File: config.mk
export PLATFORM = asap7
export DESIGN_NAME = pc_gen_flat
export DESIGN_NICKNAME = d
export VERILOG_FILES = /design/src/rtl/pc_gen_if.sv /design/src/rtl/pc_gen.sv /design/src/flat_wrapper.sv
export SDC_FILE = /design/constraint.sdc
export NUM_CORES = 1
export LEC_CHECK = 0
export ABC_CLOCK_PERIOD_IN_PS = 395
export BUFFER_PORTS_ARGS = -buffer_cell BUFx2_ASAP7_75t_R
export CORE_AREA = 2.5 2.5 12.6 16.7
export CORNER = TC
export DETAILED_ROUTE_END_ITERATION = 6
export DIE_AREA = 0 0 15.1 19.2
export PLACE_DENSITY = 0.82
export SYNTH_ARGS = -nofsm -noshare
export SYNTH_HDL_FRONTEND = slang
export SYNTH_SLANG_ARGS = --single-unit
File: constraint.sdc
# times in ps, capacitances in fF
create_clock -name CLK -period 395 [get_ports CLK]
set_clock_uncertainty 10 [all_clocks]
set_input_delay 39.5 -clock CLK [delete_from_list [all_inputs] [get_ports CLK]]
set_output_delay 39.5 -clock CLK [all_outputs]
set_load 0.5 [all_outputs]
File: src/rtl/pc_gen_if.sv
// pc_gen_if: bundle between the branch/jump resolution logic (master) and the
// fetch PC generator (slave). Carries next-PC selection, exception/return
// requests and the generator's PC, EPC and return-address-stack outputs.
interface pc_gen_if #(
  parameter int WIDTH = 32
);

  logic             EN;
  logic [1:0]       PC_Sel;
  logic [WIDTH-1:0] PC_Branch;
  logic [WIDTH-1:0] JR;
  logic [WIDTH-1:0] PC_JAL;
  logic             EXC;
  logic [WIDTH-1:0] EXC_PC;
  logic             ERET;

  logic [WIDTH-1:0] PC_IF;
  logic [WIDTH-1:0] PC_4;
  logic [WIDTH-1:0] EPC;
  logic             IN_EXC;
  logic             MISALIGN;
  logic [WIDTH-1:0] RAS_TOP;
  logic             RAS_VALID;

  // Pipeline side: drives the requests, observes the PC state
  modport master (
    output EN, PC_Sel, PC_Branch, JR, PC_JAL, EXC, EXC_PC, ERET,
    input  PC_IF, PC_4, EPC, IN_EXC, MISALIGN, RAS_TOP, RAS_VALID
  );

  // PC generator side
  modport slave (
    input  EN, PC_Sel, PC_Branch, JR, PC_JAL, EXC, EXC_PC, ERET,
    output PC_IF, PC_4, EPC, IN_EXC, MISALIGN, RAS_TOP, RAS_VALID
  );

endinterface

File: src/rtl/pc_gen.sv
// pc_gen: fetch program-counter generator for the MIPS150 front end.
// Holds the fetch PC and picks the next one from sequential, branch, JR or JAL
// targets, with exception vectoring (EPC capture / ERET return) and target
// alignment flagging. Priority each edge: RST > EXC > ERET > EN&PC_Sel > hold.
// Optional feature macro: PC_GEN_RAS_EN builds a circular return-address stack
// that pushes PC_4 on JAL and pops on JR; without it RAS_TOP/RAS_VALID are 0.
module pc_gen #(
  parameter int               WIDTH     = 32,
  parameter logic [WIDTH-1:0] RESET_VEC = WIDTH'(32'h4000_0000),
  parameter logic [WIDTH-1:0] EXC_VEC   = WIDTH'(32'h4000_0180),
  parameter int               RAS_DEPTH = 4
) (
  input logic      CLK,
  input logic      RST,
  pc_gen_if.slave  bus
);

  logic [WIDTH-1:0] pc_q, pc_d;
  logic [WIDTH-1:0] epc_q, epc_d;
  logic             in_exc_q, in_exc_d;
  logic             misalign_q, misalign_d;
  logic [WIDTH-1:0] pc4;

  // Only normal advancing cycles touch the return-address stack
  logic             adv;

  assign pc4 = pc_q + WIDTH'(4);
  assign adv = bus.EN && !bus.EXC && !bus.ERET;

  // Next-PC, EPC and exception-state selection in priority order
  always_comb begin
    pc_d       = pc_q;
    epc_d      = epc_q;
    in_exc_d   = in_exc_q;
    misalign_d = 1'b0;
    if (bus.EXC) begin
      pc_d = EXC_VEC;
      if (!in_exc_q) begin
        epc_d    = bus.EXC_PC;
        in_exc_d = 1'b1;
      end
    end else if (bus.ERET) begin
      pc_d     = epc_q;
      in_exc_d = 1'b0;
    end else if (bus.EN) begin
      unique case (bus.PC_Sel)
        2'b00: pc_d = pc4;
        2'b01: begin
          pc_d       = {bus.PC_Branch[WIDTH-1:2], 2'b00};
          misalign_d = |bus.PC_Branch[1:0];
        end
        2'b10: begin
          pc_d       = {bus.JR[WIDTH-1:2], 2'b00};
          misalign_d = |bus.JR[1:0];
        end
        default: begin
          pc_d       = {bus.PC_JAL[WIDTH-1:2], 2'b00};
          misalign_d = |bus.PC_JAL[1:0];
        end
      endcase
    end
  end

  // PC and exception state registers
  always_ff @(posedge CLK) begin
    if (RST) begin
      pc_q       <= RESET_VEC;
      epc_q      <= '0;
      in_exc_q   <= 1'b0;
      misalign_q <= 1'b0;
    end else begin
      pc_q       <= pc_d;
      epc_q      <= epc_d;
      in_exc_q   <= in_exc_d;
      misalign_q <= misalign_d;
    end
  end

  assign bus.PC_IF    = pc_q;
  assign bus.PC_4     = pc4;
  assign bus.EPC      = epc_q;
  assign bus.IN_EXC   = in_exc_q;
  assign bus.MISALIGN = misalign_q;

`ifdef PC_GEN_RAS_EN
  // ptr_q is the next slot to write; the top lives one slot below it.
  // Depth is a power of two so the pointer wraps naturally, which makes a
  // push onto a full stack overwrite the oldest entry.
  localparam int PtrW = (RAS_DEPTH > 1) ? $clog2(RAS_DEPTH) : 1;
  localparam logic [PtrW:0] FullCnt = (PtrW+1)'(RAS_DEPTH);

  logic [WIDTH-1:0] ras_q [RAS_DEPTH];
  logic [WIDTH-1:0] ras_d [RAS_DEPTH];
  logic [PtrW-1:0]  ptr_q, ptr_d;
  logic [PtrW:0]    cnt_q, cnt_d;
  logic [PtrW-1:0]  top_idx;

  assign top_idx = ptr_q - 1'b1;

  // Push PC_4 on JAL, pop on JR; empty pops are ignored, count saturates
  always_comb begin
    ras_d = ras_q;
    ptr_d = ptr_q;
    cnt_d = cnt_q;
    if (adv) begin
      if (bus.PC_Sel == 2'b11) begin
        ras_d[ptr_q] = pc4;
        ptr_d        = ptr_q + 1'b1;
        if (cnt_q != FullCnt) begin
          cnt_d = cnt_q + 1'b1;
        end
      end else if ((bus.PC_Sel == 2'b10) && (cnt_q != '0)) begin
        ptr_d = ptr_q - 1'b1;
        cnt_d = cnt_q - 1'b1;
      end
    end
  end

  // Return-address stack storage, pointer and occupancy registers
  always_ff @(posedge CLK) begin
    if (RST) begin
      for (int i = 0; i < RAS_DEPTH; i++) begin
        ras_q[i] <= '0;
      end
      ptr_q <= '0;
      cnt_q <= '0;
    end else begin
      ras_q <= ras_d;
      ptr_q <= ptr_d;
      cnt_q <= cnt_d;
    end
  end

  assign bus.RAS_VALID = (cnt_q != '0);
  assign bus.RAS_TOP   = (cnt_q != '0) ? ras_q[top_idx] : '0;
`else
  logic unused_adv;
  assign unused_adv    = adv;
  assign bus.RAS_TOP   = '0;
  assign bus.RAS_VALID = 1'b0;
`endif

endmodule

File: src/flat_wrapper.sv
// flat-port wrapper written by rule: the top's interface ports become plain ports
module pc_gen_flat 
#(
  parameter int               WIDTH     = 32,
  parameter logic [WIDTH-1:0] RESET_VEC = WIDTH'(32'h4000_0000),
  parameter logic [WIDTH-1:0] EXC_VEC   = WIDTH'(32'h4000_0180),
  parameter int               RAS_DEPTH = 4
)
  (CLK, RST, bus_EN, bus_PC_Sel, bus_PC_Branch, bus_JR, bus_PC_JAL, bus_EXC, bus_EXC_PC, bus_ERET, bus_PC_IF, bus_PC_4, bus_EPC, bus_IN_EXC, bus_MISALIGN, bus_RAS_TOP, bus_RAS_VALID);
  pc_gen_if #(.WIDTH(WIDTH)) bus_i ();
  input logic CLK;
  input logic RST;
  input wire logic [$bits(bus_i.EN)-1:0] bus_EN;
  input wire logic [$bits(bus_i.PC_Sel)-1:0] bus_PC_Sel;
  input wire logic [$bits(bus_i.PC_Branch)-1:0] bus_PC_Branch;
  input wire logic [$bits(bus_i.JR)-1:0] bus_JR;
  input wire logic [$bits(bus_i.PC_JAL)-1:0] bus_PC_JAL;
  input wire logic [$bits(bus_i.EXC)-1:0] bus_EXC;
  input wire logic [$bits(bus_i.EXC_PC)-1:0] bus_EXC_PC;
  input wire logic [$bits(bus_i.ERET)-1:0] bus_ERET;
  output wire logic [$bits(bus_i.PC_IF)-1:0] bus_PC_IF;
  output wire logic [$bits(bus_i.PC_4)-1:0] bus_PC_4;
  output wire logic [$bits(bus_i.EPC)-1:0] bus_EPC;
  output wire logic [$bits(bus_i.IN_EXC)-1:0] bus_IN_EXC;
  output wire logic [$bits(bus_i.MISALIGN)-1:0] bus_MISALIGN;
  output wire logic [$bits(bus_i.RAS_TOP)-1:0] bus_RAS_TOP;
  output wire logic [$bits(bus_i.RAS_VALID)-1:0] bus_RAS_VALID;
  assign bus_i.EN = bus_EN;
  assign bus_i.PC_Sel = bus_PC_Sel;
  assign bus_i.PC_Branch = bus_PC_Branch;
  assign bus_i.JR = bus_JR;
  assign bus_i.PC_JAL = bus_PC_JAL;
  assign bus_i.EXC = bus_EXC;
  assign bus_i.EXC_PC = bus_EXC_PC;
  assign bus_i.ERET = bus_ERET;
  assign bus_PC_IF = bus_i.PC_IF;
  assign bus_PC_4 = bus_i.PC_4;
  assign bus_EPC = bus_i.EPC;
  assign bus_IN_EXC = bus_i.IN_EXC;
  assign bus_MISALIGN = bus_i.MISALIGN;
  assign bus_RAS_TOP = bus_i.RAS_TOP;
  assign bus_RAS_VALID = bus_i.RAS_VALID;
  pc_gen #(.WIDTH(WIDTH), .RESET_VEC(RESET_VEC), .EXC_VEC(EXC_VEC), .RAS_DEPTH(RAS_DEPTH)) u_core (.CLK(CLK), .RST(RST), .bus(bus_i));
endmodule
### Word-level counts from Yosys, hierarchy flattened

Cells that the tools add are included.

| word-level totals | value |
|---|---|
| output and inout bits | 131 |
| input port bits | 135 |
| word-level logic and storage cells | 27 |
| bits in registers | 66 |

| operators by class | value |
|---|---|
| add/sub/neg operators | 1 |
| bitwise operators | 2 |
| equal/unequal tests | 2 |
| multiplexer cells | 7 |
| reduce and logical (&&, ||, !) cells | 10 |

Operator list:

| cell | number |
|---|---|
| case mux 32 bit (3 select lines) | 1 |
| 2-to-1 mux 32 bit | 2 |
| adder 32 x 3 -> 32 bit (second input constant) | 1 |
| 2-to-1 mux 9 bit | 1 |
| OR reduction 2 bit | 4 |
| nonzero test 2 bit | 2 |
| OR reduction 4 bit | 1 |
| case mux 1 bit (3 select lines) | 1 |
| nonzero test 3 bit | 1 |
| equality test 2 x 1 -> 1 bit (second input constant) | 1 |
| equality test 2 bit (second input constant) | 1 |
| zero test 2 bit | 1 |
| 2-to-1 mux 1 bit | 2 |
| NOT 1 bit | 2 |
| AND reduction 2 bit | 1 |

### Depth between registers and ports, before layout

Gate-level depths: netlist (run 1).

| logic depth | value |
|---|---|
| depth in word-level cells | 5 |
| gate-level depth with buffers | 8 |
| mapped depth without buffers | 6 |

### Least setup slack after synthesis (run 1)

OpenSTA, ideal clock, no wires.

| timing path | value |
|---|---|
| path type | reg2reg |
| from | register u_core.pc_q[2], in the netlist u_core.bus.PC_IF[2] |
| to | register u_core.pc_q[28], in the netlist u_core.bus.PC_IF[28] |
| required time | 363.5 ps |
| path slack | 67.1 ps |
| stages on the path, launching flop included | 9 |
| period minus slack after synthesis | 327.9 ps |
| arrival time | 296.4 ps |
| setup time | 21.5 ps |
| path through | DFFHQNx1 OR5x1 BUFx3 OR3x1 BUFx6f OR4x1 OR3x1 OA21x2 OAI22x1 |

| between the ends | value |
|---|---|
| cells in the longest elaborated chain, start to end | 4 |

RTL lines:

| element | RTL line | RTL |
|---|---|---|
| start: declaration | pc_gen.sv:18 | `logic [WIDTH-1:0] pc_q, pc_d;` |
| start signal: assignment | pc_gen.sv:72 | `pc_q <= pc_d;` |
| adder 32 x 3 -> 32 bit | pc_gen.sv:27 | `assign pc4 = pc_q + WIDTH'(4);` |
| case mux 32 bit (3 select lines) | pc_gen.sv:46 | `unique case (bus.PC_Sel)` |
| 2-to-1 mux 32 bit | pc_gen.sv:45 | `end else if (bus.EN) begin` |
| 2-to-1 mux 32 bit | pc_gen.sv:42 | `end else if (bus.ERET) begin` |

No other way between the ends. The select of a mux whose other input is x is not followed.
A chain may end at the register's enable or synchronous reset.

### Worst setup path in the final report (run 1)

| timing path | value |
|---|---|
| from | register u_core.pc_q[21], in the netlist u_core.bus.PC_IF[21] |
| to | output port bus_PC_4[31] |

| between the ends | value |
|---|---|
| cells in the longest elaborated chain, start to end | 1 |

RTL lines:

| element | RTL line | RTL |
|---|---|---|
| adder 32 x 3 -> 32 bit | pc_gen.sv:27 |  |
| end: declaration | flat_wrapper.sv:22 | `output wire logic [$bits(bus_i.PC_4)-1:0] bus_PC_4;` |

No other way between the ends.

==> run summary, run 1 <==
Internal power comes to 369 uW. The top cell type's share of synthesized area is 29.1%. The pre-CTS worst setup slack is 27.7 ps.

The buffer depth of the longest clock path came out at 2. Once detailed placement completed, the half-perimeter wirelength came to 2.06 mm. The worst setup path is captured at a primary output. For this design the total switching power over the nets is 150 uW. The die height is 19.2 um. The buffer cell driving the clock tree root is BUFx4.

The number of clock buffers added by TritonCTS is 9. The number of cell instances on the worst register-to-register path came out at 7. The endpoint identified for the worst register-to-register timing path is u_core.bus.PC_IF[18]$_SDFFE_PP0P_.

The most frequent standard cell in the layout excluding fill and tap cells is BUFx2. The repair_antennas step left the layout with diodes totalling 0. The worst-case register-to-register setup slack came out at 65 ps. Setup violations remaining at the end of the flow were counted as 0. The remaining antenna violation count is 0. The number of nets in the layout is 979. Dividing the detail-routed via count by the number of cells gives 7.01. The setup path with the least slack is of type reg -> out. The worst hold path passes through 3 cells. The first detailed-routing pass took 5 iterations. The final routed wirelength across all metal layers came out at 2.56 mm. The I/O pin total is 266. The total global routing overflow came out at 0.

Net switching is 28.9% of the power. The average wire length per cell after detail routing came out at 2.70 um. The top cell types in the final layout, fill and taps aside, are BUFx2 (265), INVx1 (80), DFFHQNx1 (66).

The number of warnings printed during yosys synthesis is 1. The number of clock sinks seen by CTS came out at 66. The insertion delay of the later-clocked pin in the worst-skew pair came out at 64 ps. The weighted congestion at the end of routability-driven global placement is 0.590. The required time reported for the critical path endpoint is 346 ps. For this block, the initial DRC count from the detailed router was 202. Measured along the x axis, the die boundary spans 15.1 um.

VDD sags by at most 0.00204 V. The largest driver fanout on the critical path is 5. For this run, design rule violations remaining after detail routing come to 0. The core area came out at 138 um^2. DFFHQNx1 takes more of the synthesized area than any other cell. The proportion of power drawn by combinational gates is 29.2%.

The initial utilization of the core area, before any placement, comes to 47.9%. The synthesized cell area came out at 66.2 um^2. The pin count of the biggest net entering global routing came out at 41. The share of layout cells above drive strength 1 is 55.3%. The number of cells produced by synthesis came out at 579.

The number of fill cells is 775. The worst path meets setup with 0.244 ps of slack. The number of max-cap violations came out at 0. The number of global-route vias before repair is 6292. For the pin with the worst max-slew slack, the measured transition is 197 ps.

The placed cell count is 878. Setup repair after global routing could not meet its margin everywhere. Synthesis inferred 66 register bits. The area added between synthesis and finish came out at 34.3%. The maximum achievable frequency is 2530 MHz. After clock tree synthesis, the clock-pin slew on the worst setup and hold paths is 22 ps. The worst hold path belongs to the class in -> reg.

Sorting the synthesized cells by area gives the leading types as DFFHQNx1 (29%), OA211x2 (10%), BUFx2 (8.1%). The share of the core filled with cells is 64.3%. The CTS tree is done. The global-route wire length before repair is 3.63 mm. The leakage dissipation came out at 0.0798 uW. In this run the critical register-to-register path is launched from u_core.bus.PC_IF[8]$_SDFFE_PP0P_.

The worst slew margin relative to its limit came out at 38.5%. Registers are responsible for 42.9% of the overall power. The count of standard-cell rows is 51. In this run the most critical hold path is launched from bus_JR[20]. The maximum level of the CTS H-tree came out at 3. The final-report hold violation count is 0. The fraction of the yosys area taken by sequential cells came out at 29.1%. The worst setup path is launched from a flip-flop. The final cell count without fillers came out at 950.

Of the available clock period, the critical path in the final layout requires 99.9%. The flow ran to the end, and the final reports show no timing, DRC or antenna violations. In this run, distinct cell masters in the synthesized netlist total 32. Dividing total power by cell area gives a power density of 5830 nW/um^2. For hold timing, the worst endpoint is u_core.bus.PC_IF[20]$_SDFFE_PP0P_. The proportion of power drawn by the clock network is 27.9%. The data arrival time of the worst path is 345 ps. The count of port buffers added during placement is 232.

The max-slew violation count is 0. The full die area came out at 290 um^2. Counting I/O delays and the setup requirement, the final critical path takes 395 ps. The synthesized area divided by synthesized cell count came out at 0.114 um^2. The via count is 6662. Global routing consumed, over all layers together, 10.1% of the routing resources.
through the flow:
step                total power (uW)  cell area [um^2]  hold WS, ps  TNS [ps]
floorplan                        322              67.6         26.1         0
global placement                 369              82.7         48.6         0
detailed placement               371              82.7         49.6         0
CTS                              517              88.6         2.87     -3.17
global route                     532              89.0         3.61     -21.8
finish                           519              89.0         4.94         0
worst max-delay path, cell delays in order (launching register included):
cell	delay (ps)
DFFHQNx1	64
OR3x2	50
OR4x1	46
OR3x1	37
OR3x1	34
XNOR2x2	32
BUFx3	17
state kept, by name, summed over array words and instances, names as in the netlist:
register / flops
u_core.bus.PC_IF: 32
u_core.bus.IN_EXC: 1
u_core.bus.EPC: 32
u_core.bus.MISALIGN: 1
cell usage after synthesis:
library cell	instances
AND2x2	46
NOR2x1	11
OA33x2	1
AO222x2	1
INVx1	80
AOI22x1	1
OA21x2	23
BUFx3	1
TIELOx1	1
OR2x2	7
AOI211x1	1
OAI21x1	10
AO21x1	58
OA211x2	57
XNOR2x1	1
XNOR2x2	17
OAI22x1	2
OR4x1	10
BUFx2	74
OR5x1	5
NAND2x1	39
OR3x1	26
XOR2x2	1
AO32x1	1
AO22x1	3
AOI221x1	3
AOI21x1	3
AND5x1	1
AO221x1	27
BUFx6f	1
DFFHQNx1	66
NOR3x1	1
cells by family (layout without fill, tap and decap cells):
logic type	count (synthesis)	in the layout	synth area share [%]
compound gates	191	191	32.6
buf+inv	156	393	13.8
simple gates	146	146	19.9
flops	66	66	29.1
xor+xnor	19	19	4.62
other cells	1	33	0.0661
worst max-delay path by stage:
stage	from	endpoint	slack, ps	depth (start not counted)
finish	u_core.bus.PC_IF[21]$_SDFFE_PP0P_	bus_PC_4[31]	0.2	6
global route	u_core.bus.PC_IF[8]$_SDFFE_PP0P_	bus_PC_4[31]	-10	6
CTS	u_core.bus.PC_IF[4]$_SDFFE_PP0P_	bus_PC_4[31]	-3	6
detailed placement	u_core.bus.PC_IF[3]$_SDFFE_PP0P_	bus_PC_4[21]	28	6
global placement	u_core.bus.PC_IF[3]$_SDFFE_PP0P_	bus_PC_4[21]	31	6
floorplan	u_core.bus.PC_IF[2]$_SDFFE_PP0P_	u_core.bus.PC_IF[28]$_SDFFE_PP0P_	67	8
metal layers:
layer / up-vias / GRT usage, % / wire length, um
M1: 2466 / - / -
M2: 3367 / 16.6 / 692
M3: 652 / 20.3 / 1180
M4: 177 / 6.88 / 439
M5: 0 / 5.93 / 254
M6: 0 / 0 / 0
M7: - / 0 / 0
cell type report:
| class | instances | area, um^2 | area share [%] |
|---|---|---|---|
| multi-input combinational | 356 | 37.8 | 42.5 |
| timing repair buffer | 298 | 22.3 | 25.1 |
| sequential | 66 | 19.2 | 21.6 |
| inverter | 80 | 3.50 | 3.93 |
| tap | 102 | 2.97 | 3.34 |
| clock buffer | 14 | 1.59 | 1.79 |
| tie | 33 | 1.44 | 1.62 |
| clock inverter | 1 | 0.0729 | 0.0819 |
power by group through the flow:
stage                     clock, uW  sequential (uW)  combinational, uW
after detailed placement          0              232                139
after floorplan                   0              230               92.2
after global routing            151              223                158
after CTS                       144              223                150
final                           145              223                151
after global placement            0              231                138
repair_timing:
item | in CTS | in global routing
endpoints found under the setup margin | 13 | 10
gates resized for setup | 4 | 2
endpoints found under the hold margin | 33 | 0
pin swaps | 8 | 9
hold buffers | 34 | 0
setup buffers | 19 | 4
Note: power is estimated with default switching activity, not from simulation.
==> inputs of run 2 (changes only) <==
--- a/config.mk
+++ b/config.mk
@@ -5,12 +5,13 @@
 export SDC_FILE = /design/constraint.sdc
 export NUM_CORES = 1
 export LEC_CHECK = 0
+export ABC_AREA = 1
 export ABC_CLOCK_PERIOD_IN_PS = 395
 export BUFFER_PORTS_ARGS = -buffer_cell BUFx2_ASAP7_75t_R
-export CORE_AREA = 2.5 2.5 12.6 16.7
+export CORE_AREA = 2.5 2.5 12.8 17.1
 export CORNER = TC
 export DETAILED_ROUTE_END_ITERATION = 6
-export DIE_AREA = 0 0 15.1 19.2
+export DIE_AREA = 0 0 15.3 19.6
 export PLACE_DENSITY = 0.82
 export SYNTH_ARGS = -nofsm -noshare
 export SYNTH_HDL_FRONTEND = slang
==> run 2 against run 1 <==
Effect of this change:
- fmax is 2.7% higher
- die area is 3.4% higher
- routed wire length is 1.2% lower
- largest cell class unchanged
- highest routed layer unchanged
==> run summary, run 2 <==
The final-report setup violation count is 0 (unchanged). The average wire length per cell after detail routing is 2.52 um (was 2.70 um). The largest delay contributor family on the critical path was simple AND/OR/NAND/NOR gates (unchanged). The proportion of power drawn by combinational gates is 26.0% (was 29.2%). The CTS tree is done (unchanged). The routed length on M2 came to 697 um (was 692 um).

Cell types with the largest area share after synthesis: DFFHQNx1 (27%), NAND2x1 (11%), BUFx2 (6.5%) (was DFFHQNx1 (29%), OA211x2 (10%), BUFx2 (8.1%)). The final cell count without fillers is 1004 (was 950). The number of buffers created by CTS came out at 9 (unchanged). The type of the setup path with the least slack is reg -> out (unchanged). The share of layout cells above drive strength 1 is 47.6% (was 55.3%).

The core area came out at 147 um^2 (was 138 um^2). The count of standard-cell rows is 53 (was 51). The count of port buffers added during placement is 232 (unchanged). The proportion of power drawn by the clock network came out at 33.8% (was 27.9%). The global routing usage summed across all routing layers is 9.76% (was 10.1%).

The required time reported for the critical path endpoint is 346 ps (about the same). The number of clock sinks seen by CTS came to 66 (unchanged). The fraction of the yosys area taken by sequential cells was 27.1% (was 29.1%). The final worst-path cycle share came out at 97.3% (was 99.9%). The power per standard cell area is 5840 nW/um^2 (was 5830 nW/um^2). The number of buffers and inverters on the critical path came out at 2 (was 1). The area added between synthesis and finish is 35.4% (was 34.3%).

The average vias per placed instance is 6.73 (was 7.01). The leading register cell type out of synthesis is DFFHQNx1 (unchanged). Cells along the critical path: NOR2x1 > NAND2x2 > NOR2x2 > BUFx6f > NAND3x2 > OR2x2 > AND2x2 > BUFx3 (was OR3x2 > OR4x1 > OR3x1 > OR3x1 > XNOR2x2 > BUFx3). The maximum achievable frequency came to 2600 MHz (was 2530 MHz). The final-report hold violation count came out at 0 (unchanged). The synthesized cell area came out at 71.1 um^2 (was 66.2 um^2). Commonest non-fill, non-tap cells in the layout: BUFx2 (289), NAND2x1 (86), INVx1 (80) (was BUFx2 (265), INVx1 (80), DFFHQNx1 (66)). The data arrival time of the worst path was 335 ps (was 345 ps).

The sequential power share is 40.2% (was 42.9%). The total half-perimeter wirelength after legalization and detailed placement is 2.07 mm (was 2.06 mm). The buffer cell driving the clock tree root is BUFx4 (unchanged). The maximum level of the CTS H-tree is 3 (unchanged). The number of cells produced by synthesis came out at 607 (was 579). The starting density of the core came out at 48.4% (was 47.9%). The M4 routed wirelength came out at 411 um (was 439 um). The setup slack of the critical path after layout came out at 10.7 ps (was 0.244 ps).

The weighted congestion at the end of routability-driven global placement came out at 0.560 (was 0.590). The buffer depth of the longest clock path came to 2 (unchanged). The die width came out at 15.3 um (was 15.1 um). The max-slew violation count came to 0 (unchanged). The fraction of registers with async set/reset is 0% (unchanged). The insertion delay of the later-clocked pin in the worst-skew pair came out at 64 ps (about the same).

The internal power contribution came out at 397 uW (was 369 uW). The I/O pin total is 266 (unchanged). The via count came out at 6759 (was 6662). The count of antenna diodes in the layout was 0 (unchanged). The transition time of the tightest slew-check pin is 199 ps (was 197 ps). The detailed router's first-iteration violation count came out at 179 (was 202). The number of warnings printed during yosys synthesis is 1 (unchanged).

The register bit count reported by yosys was 66 (unchanged). The number of max-cap violations came out at 0 (unchanged). The most common cell in the synthesized netlist is NAND2x1 (was INVx1).

The number of nets in the layout is 1028 (was 979). The switching power came out at 165 uW (was 150 uW). The switching share of total power came out at 29.4% (was 28.9%). The worst slew margin relative to its limit is 37.7% (was 38.5%). The class of the tightest hold or removal check was in -> reg (unchanged).

The full die area is 300 um^2 (was 290 um^2). The most frequent standard cell in the layout excluding fill and tap cells is BUFx2 (unchanged). The slowest cell on the critical path was DFFHQNx1 (unchanged). The placed cell count is 919 (was 878). The global-route wire length before repair was 3.62 mm (was 3.63 mm). The post-route DRC violation count is 0 (unchanged). Cell types with the highest counts after synthesis: NAND2x1 (86), INVx1 (80), DFFHQNx1 (66) (was INVx1 (80), BUFx2 (74), DFFHQNx1 (66)). The synthesized area divided by synthesized cell count is 0.117 um^2 (was 0.114 um^2). Unrepaired setup endpoints after global routing: true (unchanged). The post-CTS clock slew at the launch and capture registers of the worst setup and hold paths was 24 ps (was 22 ps). The top cell type's share of synthesized area came to 27.1% (was 29.1%). The peak supply drop is 0.00256 V (was 0.00204 V). The die height came to 19.6 um (was 19.2 um). The library cell occupying the most area in the post-synthesis netlist was DFFHQNx1 (unchanged).

The largest driver fanout on the critical path is 5 (unchanged). The remaining antenna violation count is 0 (unchanged). The pre-CTS worst setup slack is 66.4 ps (was 27.7 ps). The leakage dissipation is 0.0803 uW (was 0.0798 uW). The critical path endpoint category is a primary output (unchanged). The detailed-routed wire length on M3 is 1.18 mm (unchanged). The number of distinct library cells after synthesis is 31 (was 32).

The total global routing overflow came out at 0 (unchanged). The final routed wirelength across all metal layers is 2.53 mm (was 2.56 mm). The startpoint class of the critical path is a flip-flop (unchanged).

Outcome: finished clean (unchanged). The clock period minus worst slack is 384 ps (was 395 ps). The largest stage delay on the critical path came out at 68 ps (was 64 ps). The number of global-route vias before repair is 6411 (was 6292). The pin count of the biggest net entering global routing came out at 41 (unchanged). The total iterations of the first detailed-routing run came out at 4 (was 5).
-- run 2: through the flow --
step	power (uW)	hold slack, ps	setup TNS, ps	cell area, um^2	utilization (%)
after floorplan	317	24.2	0	72.5	-
after global placement	367	45.9	0	88.4	60.2
after detailed placement	368	46.1	0	88.4	60.2
after CTS	560	3.58	0	95.1	64.7
after global routing	576	1.58	-8.69	96.2	65.5
final	562	4.92	0	96.2	65.5
-- run 2: area by class of cell --
cell class / count / area, um^2
multi-input combinational: 392 / 43.5
inverter: 82 / 3.62
sequential: 66 / 19.3
tie: 33 / 1.44
timing repair buffer: 309 / 22.9
tap: 106 / 3.09
clock buffer: 13 / 2.07
fill: 822 / 50.6
clock inverter: 3 / 0.277
-- run 2: path summary, 6_finish.rpt --
check / cells after the start / end / startpoint / slack (ps)
worst max-delay path: 8 / bus_PC_4[24] / u_core.bus.PC_IF[5]$_SDFFE_PP0P_ / 11
worst min-delay path: 4 / u_core.bus.PC_IF[10]$_SDFFE_PP0P_ / bus_PC_JAL[10] / 5
worst max register to register: 9 / u_core.bus.PC_IF[7]$_SDFFE_PP0P_ / u_core.bus.PC_IF[5]$_SDFFE_PP0P_ / 93
worst min register to register: 2 / u_core.bus.PC_IF[30]$_SDFFE_PP1P_ / u_core.bus.PC_IF[30]$_SDFFE_PP1P_ / 58
-- run 2: kinds of logic (layout without fill, tap and decap cells) --
| family | count (synthesis) | count (layout) | synth area share, % |
|---|---|---|---|
| AND/OR/NAND/NOR | 194 | 194 | 26.7 |
| AO/OA/AOI/OAI | 185 | 185 | 31.4 |
| buffers and inverters | 148 | 407 | 11.9 |
| flip-flops | 66 | 66 | 27.1 |
| XOR/XNOR | 13 | 13 | 2.93 |
| other | 1 | 33 | 0.0615 |
-- run 2: layer usage --
metal	GRT usage, %	vias to the layer above	share of wire, %
M7	0	-	0
M6	0	0	0
M5	5.65	0	9.7
M4	7.03	176	16
M3	19.1	580	46
M2	16.4	3449	28
M1	-	2554	-
-- run 2: timing repair --
action | in CTS | in global routing
pin swaps | 0 | 5
resized for setup | 0 | 5
endpoints found under the setup margin | 4 | 9
endpoints found under the hold margin | 46 | 0
hold buffers | 58 | 0
setup buffers | 1 | 10
-- run 2: power groups by stage --
| stage | registers, uW | logic (uW) | clock network [uW] |
|---|---|---|---|
| floorplan | 232 | 85.3 | 0 |
| global placement | 234 | 133 | 0 |
| detailed placement | 234 | 134 | 0 |
| CTS | 226 | 144 | 189 |
| global route | 227 | 154 | 195 |
| finish | 226 | 146 | 190 |
-- run 2: worst register-to-register path, delay by kind of cell (launching register included) --
family	cells	stage delay (ps)
and+or+nand+nor	4	109
DFF	1	68
xor gates and xnor gates	1	34
AOI/OAI and AO/OA	2	25
buffers and inverters	2	44
==> inputs of run 3 (changes only) <==
--- a/config.mk
+++ b/config.mk
@@ -8,11 +8,10 @@
 export ABC_AREA = 1
 export ABC_CLOCK_PERIOD_IN_PS = 395
 export BUFFER_PORTS_ARGS = -buffer_cell BUFx2_ASAP7_75t_R
-export CORE_AREA = 2.5 2.5 12.8 17.1
+export CORE_AREA = 2.5 2.5 15.7 21.1
 export CORNER = TC
 export DETAILED_ROUTE_END_ITERATION = 6
-export DIE_AREA = 0 0 15.3 19.6
-export PLACE_DENSITY = 0.82
+export DIE_AREA = 0 0 18.2 23.6
 export SYNTH_ARGS = -nofsm -noshare
 export SYNTH_HDL_FRONTEND = slang
 export SYNTH_SLANG_ARGS = --single-unit
==> run 3 against run 2 <==
Effect of this change:
- utilization fell by 25 points
- non-clock buffer count grew 21
- global-route usage shrank 2.1 points
- critical endpoint unchanged
- critical path type unchanged
- sequential share of layout area fell by 0.35 points
- sequential cell count did not move
- register-to-register slack improved by 13 ps
- first-iteration DRC count fell by 32%
==> run summary, run 3 (synthesized netlist as in run 2, its figures left out) <==
Outcome: finished clean (unchanged). The total power consumption of the routed design came out at 532 uW (was 562 uW). The final-report setup violation count is 0 (unchanged).

The detailed router's first-iteration violation count was 122 (was 179). The average wire length per cell after detail routing came out at 2.66 um (was 2.52 um). The hold path depth was 4 (unchanged).

The I/O pin total is 266 (unchanged). Unrepaired setup endpoints after global routing: false (was true). The global-route wire length before repair is 3.97 mm (was 3.62 mm).

The pin count of the biggest net entering global routing is 41 (unchanged). The transition time of the tightest slew-check pin came out at 211 ps (was 199 ps). The number of buffers and inverters on the critical path came out at 3 (was 2). The critical path endpoint category is a primary output (unchanged). The average vias per placed instance is 6.31 (was 6.73). The global routing usage summed across all routing layers was 7.68% (was 9.76%).

The number of max-cap violations is 0 (unchanged). The final-report hold violation count came to 0 (unchanged). The number of clock sinks seen by CTS came out at 66 (unchanged). The largest driver fanout on the critical path came to 4 (was 5). Cells along the critical path: NOR2x1 > NAND3x1 > INVx1 > NAND2x1 > INVx1 > NAND2x1 > NAND2x1 > AND2x2 > BUFx2 (was NOR2x1 > NAND2x2 > NOR2x2 > BUFx6f > NAND3x2 > OR2x2 > AND2x2 > BUFx3). The number of global-route vias before repair came to 6483 (was 6411). The remaining antenna violation count came out at 0 (unchanged). The via count is 6658 (was 6759). The type of the setup path with the least slack is reg -> out (unchanged). The starting density of the core is 29.5% (was 48.4%). The most frequent standard cell in the layout excluding fill and tap cells is BUFx2 (unchanged). The number of nets in the layout came to 1049 (was 1028).

The M4 routed wirelength came to 411 um (unchanged). The number of buffers created by CTS came out at 9 (unchanged). The CTS tree is done (unchanged).

The largest delay contributor family on the critical path was simple AND/OR/NAND/NOR gates (unchanged). The core area is 241 um^2 (was 147 um^2). The total half-perimeter wirelength after legalization and detailed placement came out at 2.31 mm (was 2.07 mm). The count of standard-cell rows is 68 (was 53). The max-slew violation count came out at 0 (unchanged). The leakage dissipation came out at 0.0820 uW (was 0.0803 uW). The maximum level of the CTS H-tree is 3 (unchanged). The clock period minus worst slack came out at 377 ps (was 384 ps).

The total placed instance area is 89.4 um^2 (was 88.4 um^2). The die width came out at 18.2 um (was 15.3 um). The weighted congestion at the end of routability-driven global placement came out at 0.542 (was 0.560). The required time reported for the critical path endpoint is 346 ps (about the same).

The maximum achievable frequency is 2650 MHz (was 2600 MHz). The number of cell instances on the worst register-to-register path is 9 (unchanged). The data arrival time of the worst path came out at 328 ps (was 335 ps). The full die area came out at 430 um^2 (was 300 um^2).

The final worst-path cycle share was 95.5% (was 97.3%). The routed length on M2 was 909 um (was 697 um). The buffer cell driving the clock tree root is BUFx4 (unchanged). The insertion delay of the later-clocked pin in the worst-skew pair was 64 ps (about the same). The die height is 23.6 um (was 19.6 um). The post-route DRC violation count is 0 (unchanged). The final instance area is 98.3 um^2 (was 96.2 um^2). The power per standard cell area is 5410 nW/um^2 (was 5840 nW/um^2). The final routed wirelength across all metal layers was 2.81 mm (was 2.53 mm). The share of layout cells above drive strength 1 was 49.5% (was 47.6%).

The detailed-routed wire length on M3 came out at 1.24 mm (was 1.18 mm). The total global routing overflow is 0 (unchanged). The count of antenna diodes in the layout came to 0 (unchanged). The buffer depth of the longest clock path is 2 (unchanged).

The post-CTS clock slew at the launch and capture registers of the worst setup and hold paths came to 24 ps (about the same). The area added between synthesis and finish came out at 38.3% (was 35.4%). The startpoint class of the critical path was a flip-flop (unchanged). The pre-CTS worst setup slack is 62.8 ps (was 66.4 ps).

Commonest non-fill, non-tap cells in the layout: BUFx2 (304), NAND2x1 (84), INVx1 (80) (was BUFx2 (289), NAND2x1 (86), INVx1 (80)). The dominant cell type by count on the critical path is NAND2x1. The sum of negative setup slack came to 0 ps (unchanged). The largest stage delay on the critical path came out at 67 ps (was 68 ps). The worst slew margin relative to its limit is 34.0% (was 37.7%). The setup slack of the critical path after layout came out at 17.8 ps (was 10.7 ps).

The number of stages on the worst setup path is 9 (was 8). The slowest cell on the critical path is DFFHQNx2 (was DFFHQNx1). The count of port buffers added during placement is 232 (unchanged).

The class of the tightest hold or removal check is in -> reg (unchanged). The peak supply drop was 0.00151 V (was 0.00256 V). The total iterations of the first detailed-routing run was 4 (unchanged).
## run 3: cell types whose count changed in the layout (fill, tap and decap cells not counted), sizes merged
cell	before	now
BUF	322	343
## run 3: path summary, 6_finish.rpt
kind                                     startpoint                                end  slack (ps)
setup / recovery   u_core.bus.PC_IF[6]$_SDFFE_PP0P_                       bus_PC_4[24]          18
hold / removal                    bus_PC_Branch[23]  u_core.bus.PC_IF[23]$_SDFFE_PP0P_           6
setup reg to reg   u_core.bus.PC_IF[9]$_SDFFE_PP0P_  u_core.bus.PC_IF[19]$_SDFFE_PP0P_         106
hold reg to reg   u_core.bus.PC_IF[30]$_SDFFE_PP1P_  u_core.bus.PC_IF[30]$_SDFFE_PP1P_          60
## run 3: worst register-to-register path, stage by stage, from the launching register on
cell and delay [ps]:
DFFHQNx1 70, NOR2x1 30, NAND2x2 25, NOR3x2 27, NAND2x2 32, INVx2 17, NAND2x1 18, NAND3x1 16
AOI21x1 15, BUFx2 19
## run 3: layer usage
layer / global-route usage (%) / vias up / part of all wire (%)
M3: 14.6 / 491 / 44
M2: 13.5 / 3426 / 32
M6: 0 / 0 / 0
M1: - / 2596 / -
M7: 0 / - / 0
M4: 5.48 / 145 / 15
M5: 4.37 / 0 / 8.7
## run 3: power breakdown
part | switching [uW] | internal (uW) | total, uW
logic | 71.2 | 80.0 | 151
registers | 14.4 | 212 | 226
clock network | 76.7 | 78.0 | 155
## run 3: layout make-up
cell class | count | area [um^2]
Fill cell | 1346 | 143
Multi-Input combinational cell | 392 | 43.6
Timing Repair Buffer | 330 | 24.5
Sequential cell | 66 | 19.3
Tap cell | 136 | 3.97
Inverter | 82 | 3.62
Clock buffer | 13 | 1.60
Tie cell | 33 | 1.44
Clock inverter | 3 | 0.219
## run 3: timing repair
item | 4_1_cts | 5_1_grt
endpoints found under the setup margin | 8 | 6
endpoints found under the hold margin | 44 | 0
pin swaps | 1 | 5
setup buffers | 5 | 13
gates resized for setup | 2 | 8
hold buffers | 71 | 0
gates cloned | 0 | 0
## run 3: through the flow
stage          utilization, %  hold slack (ps)  cells
6_report                 40.8             6.35   1055
5_1_grt                  40.8             1.42   1055
4_1_cts                  40.2             3.26   1042
3_5_place_dp             37.1             47.1    950
3_3_place_gp             37.1             46.9    950
2_1_floorplan               -             24.2    639
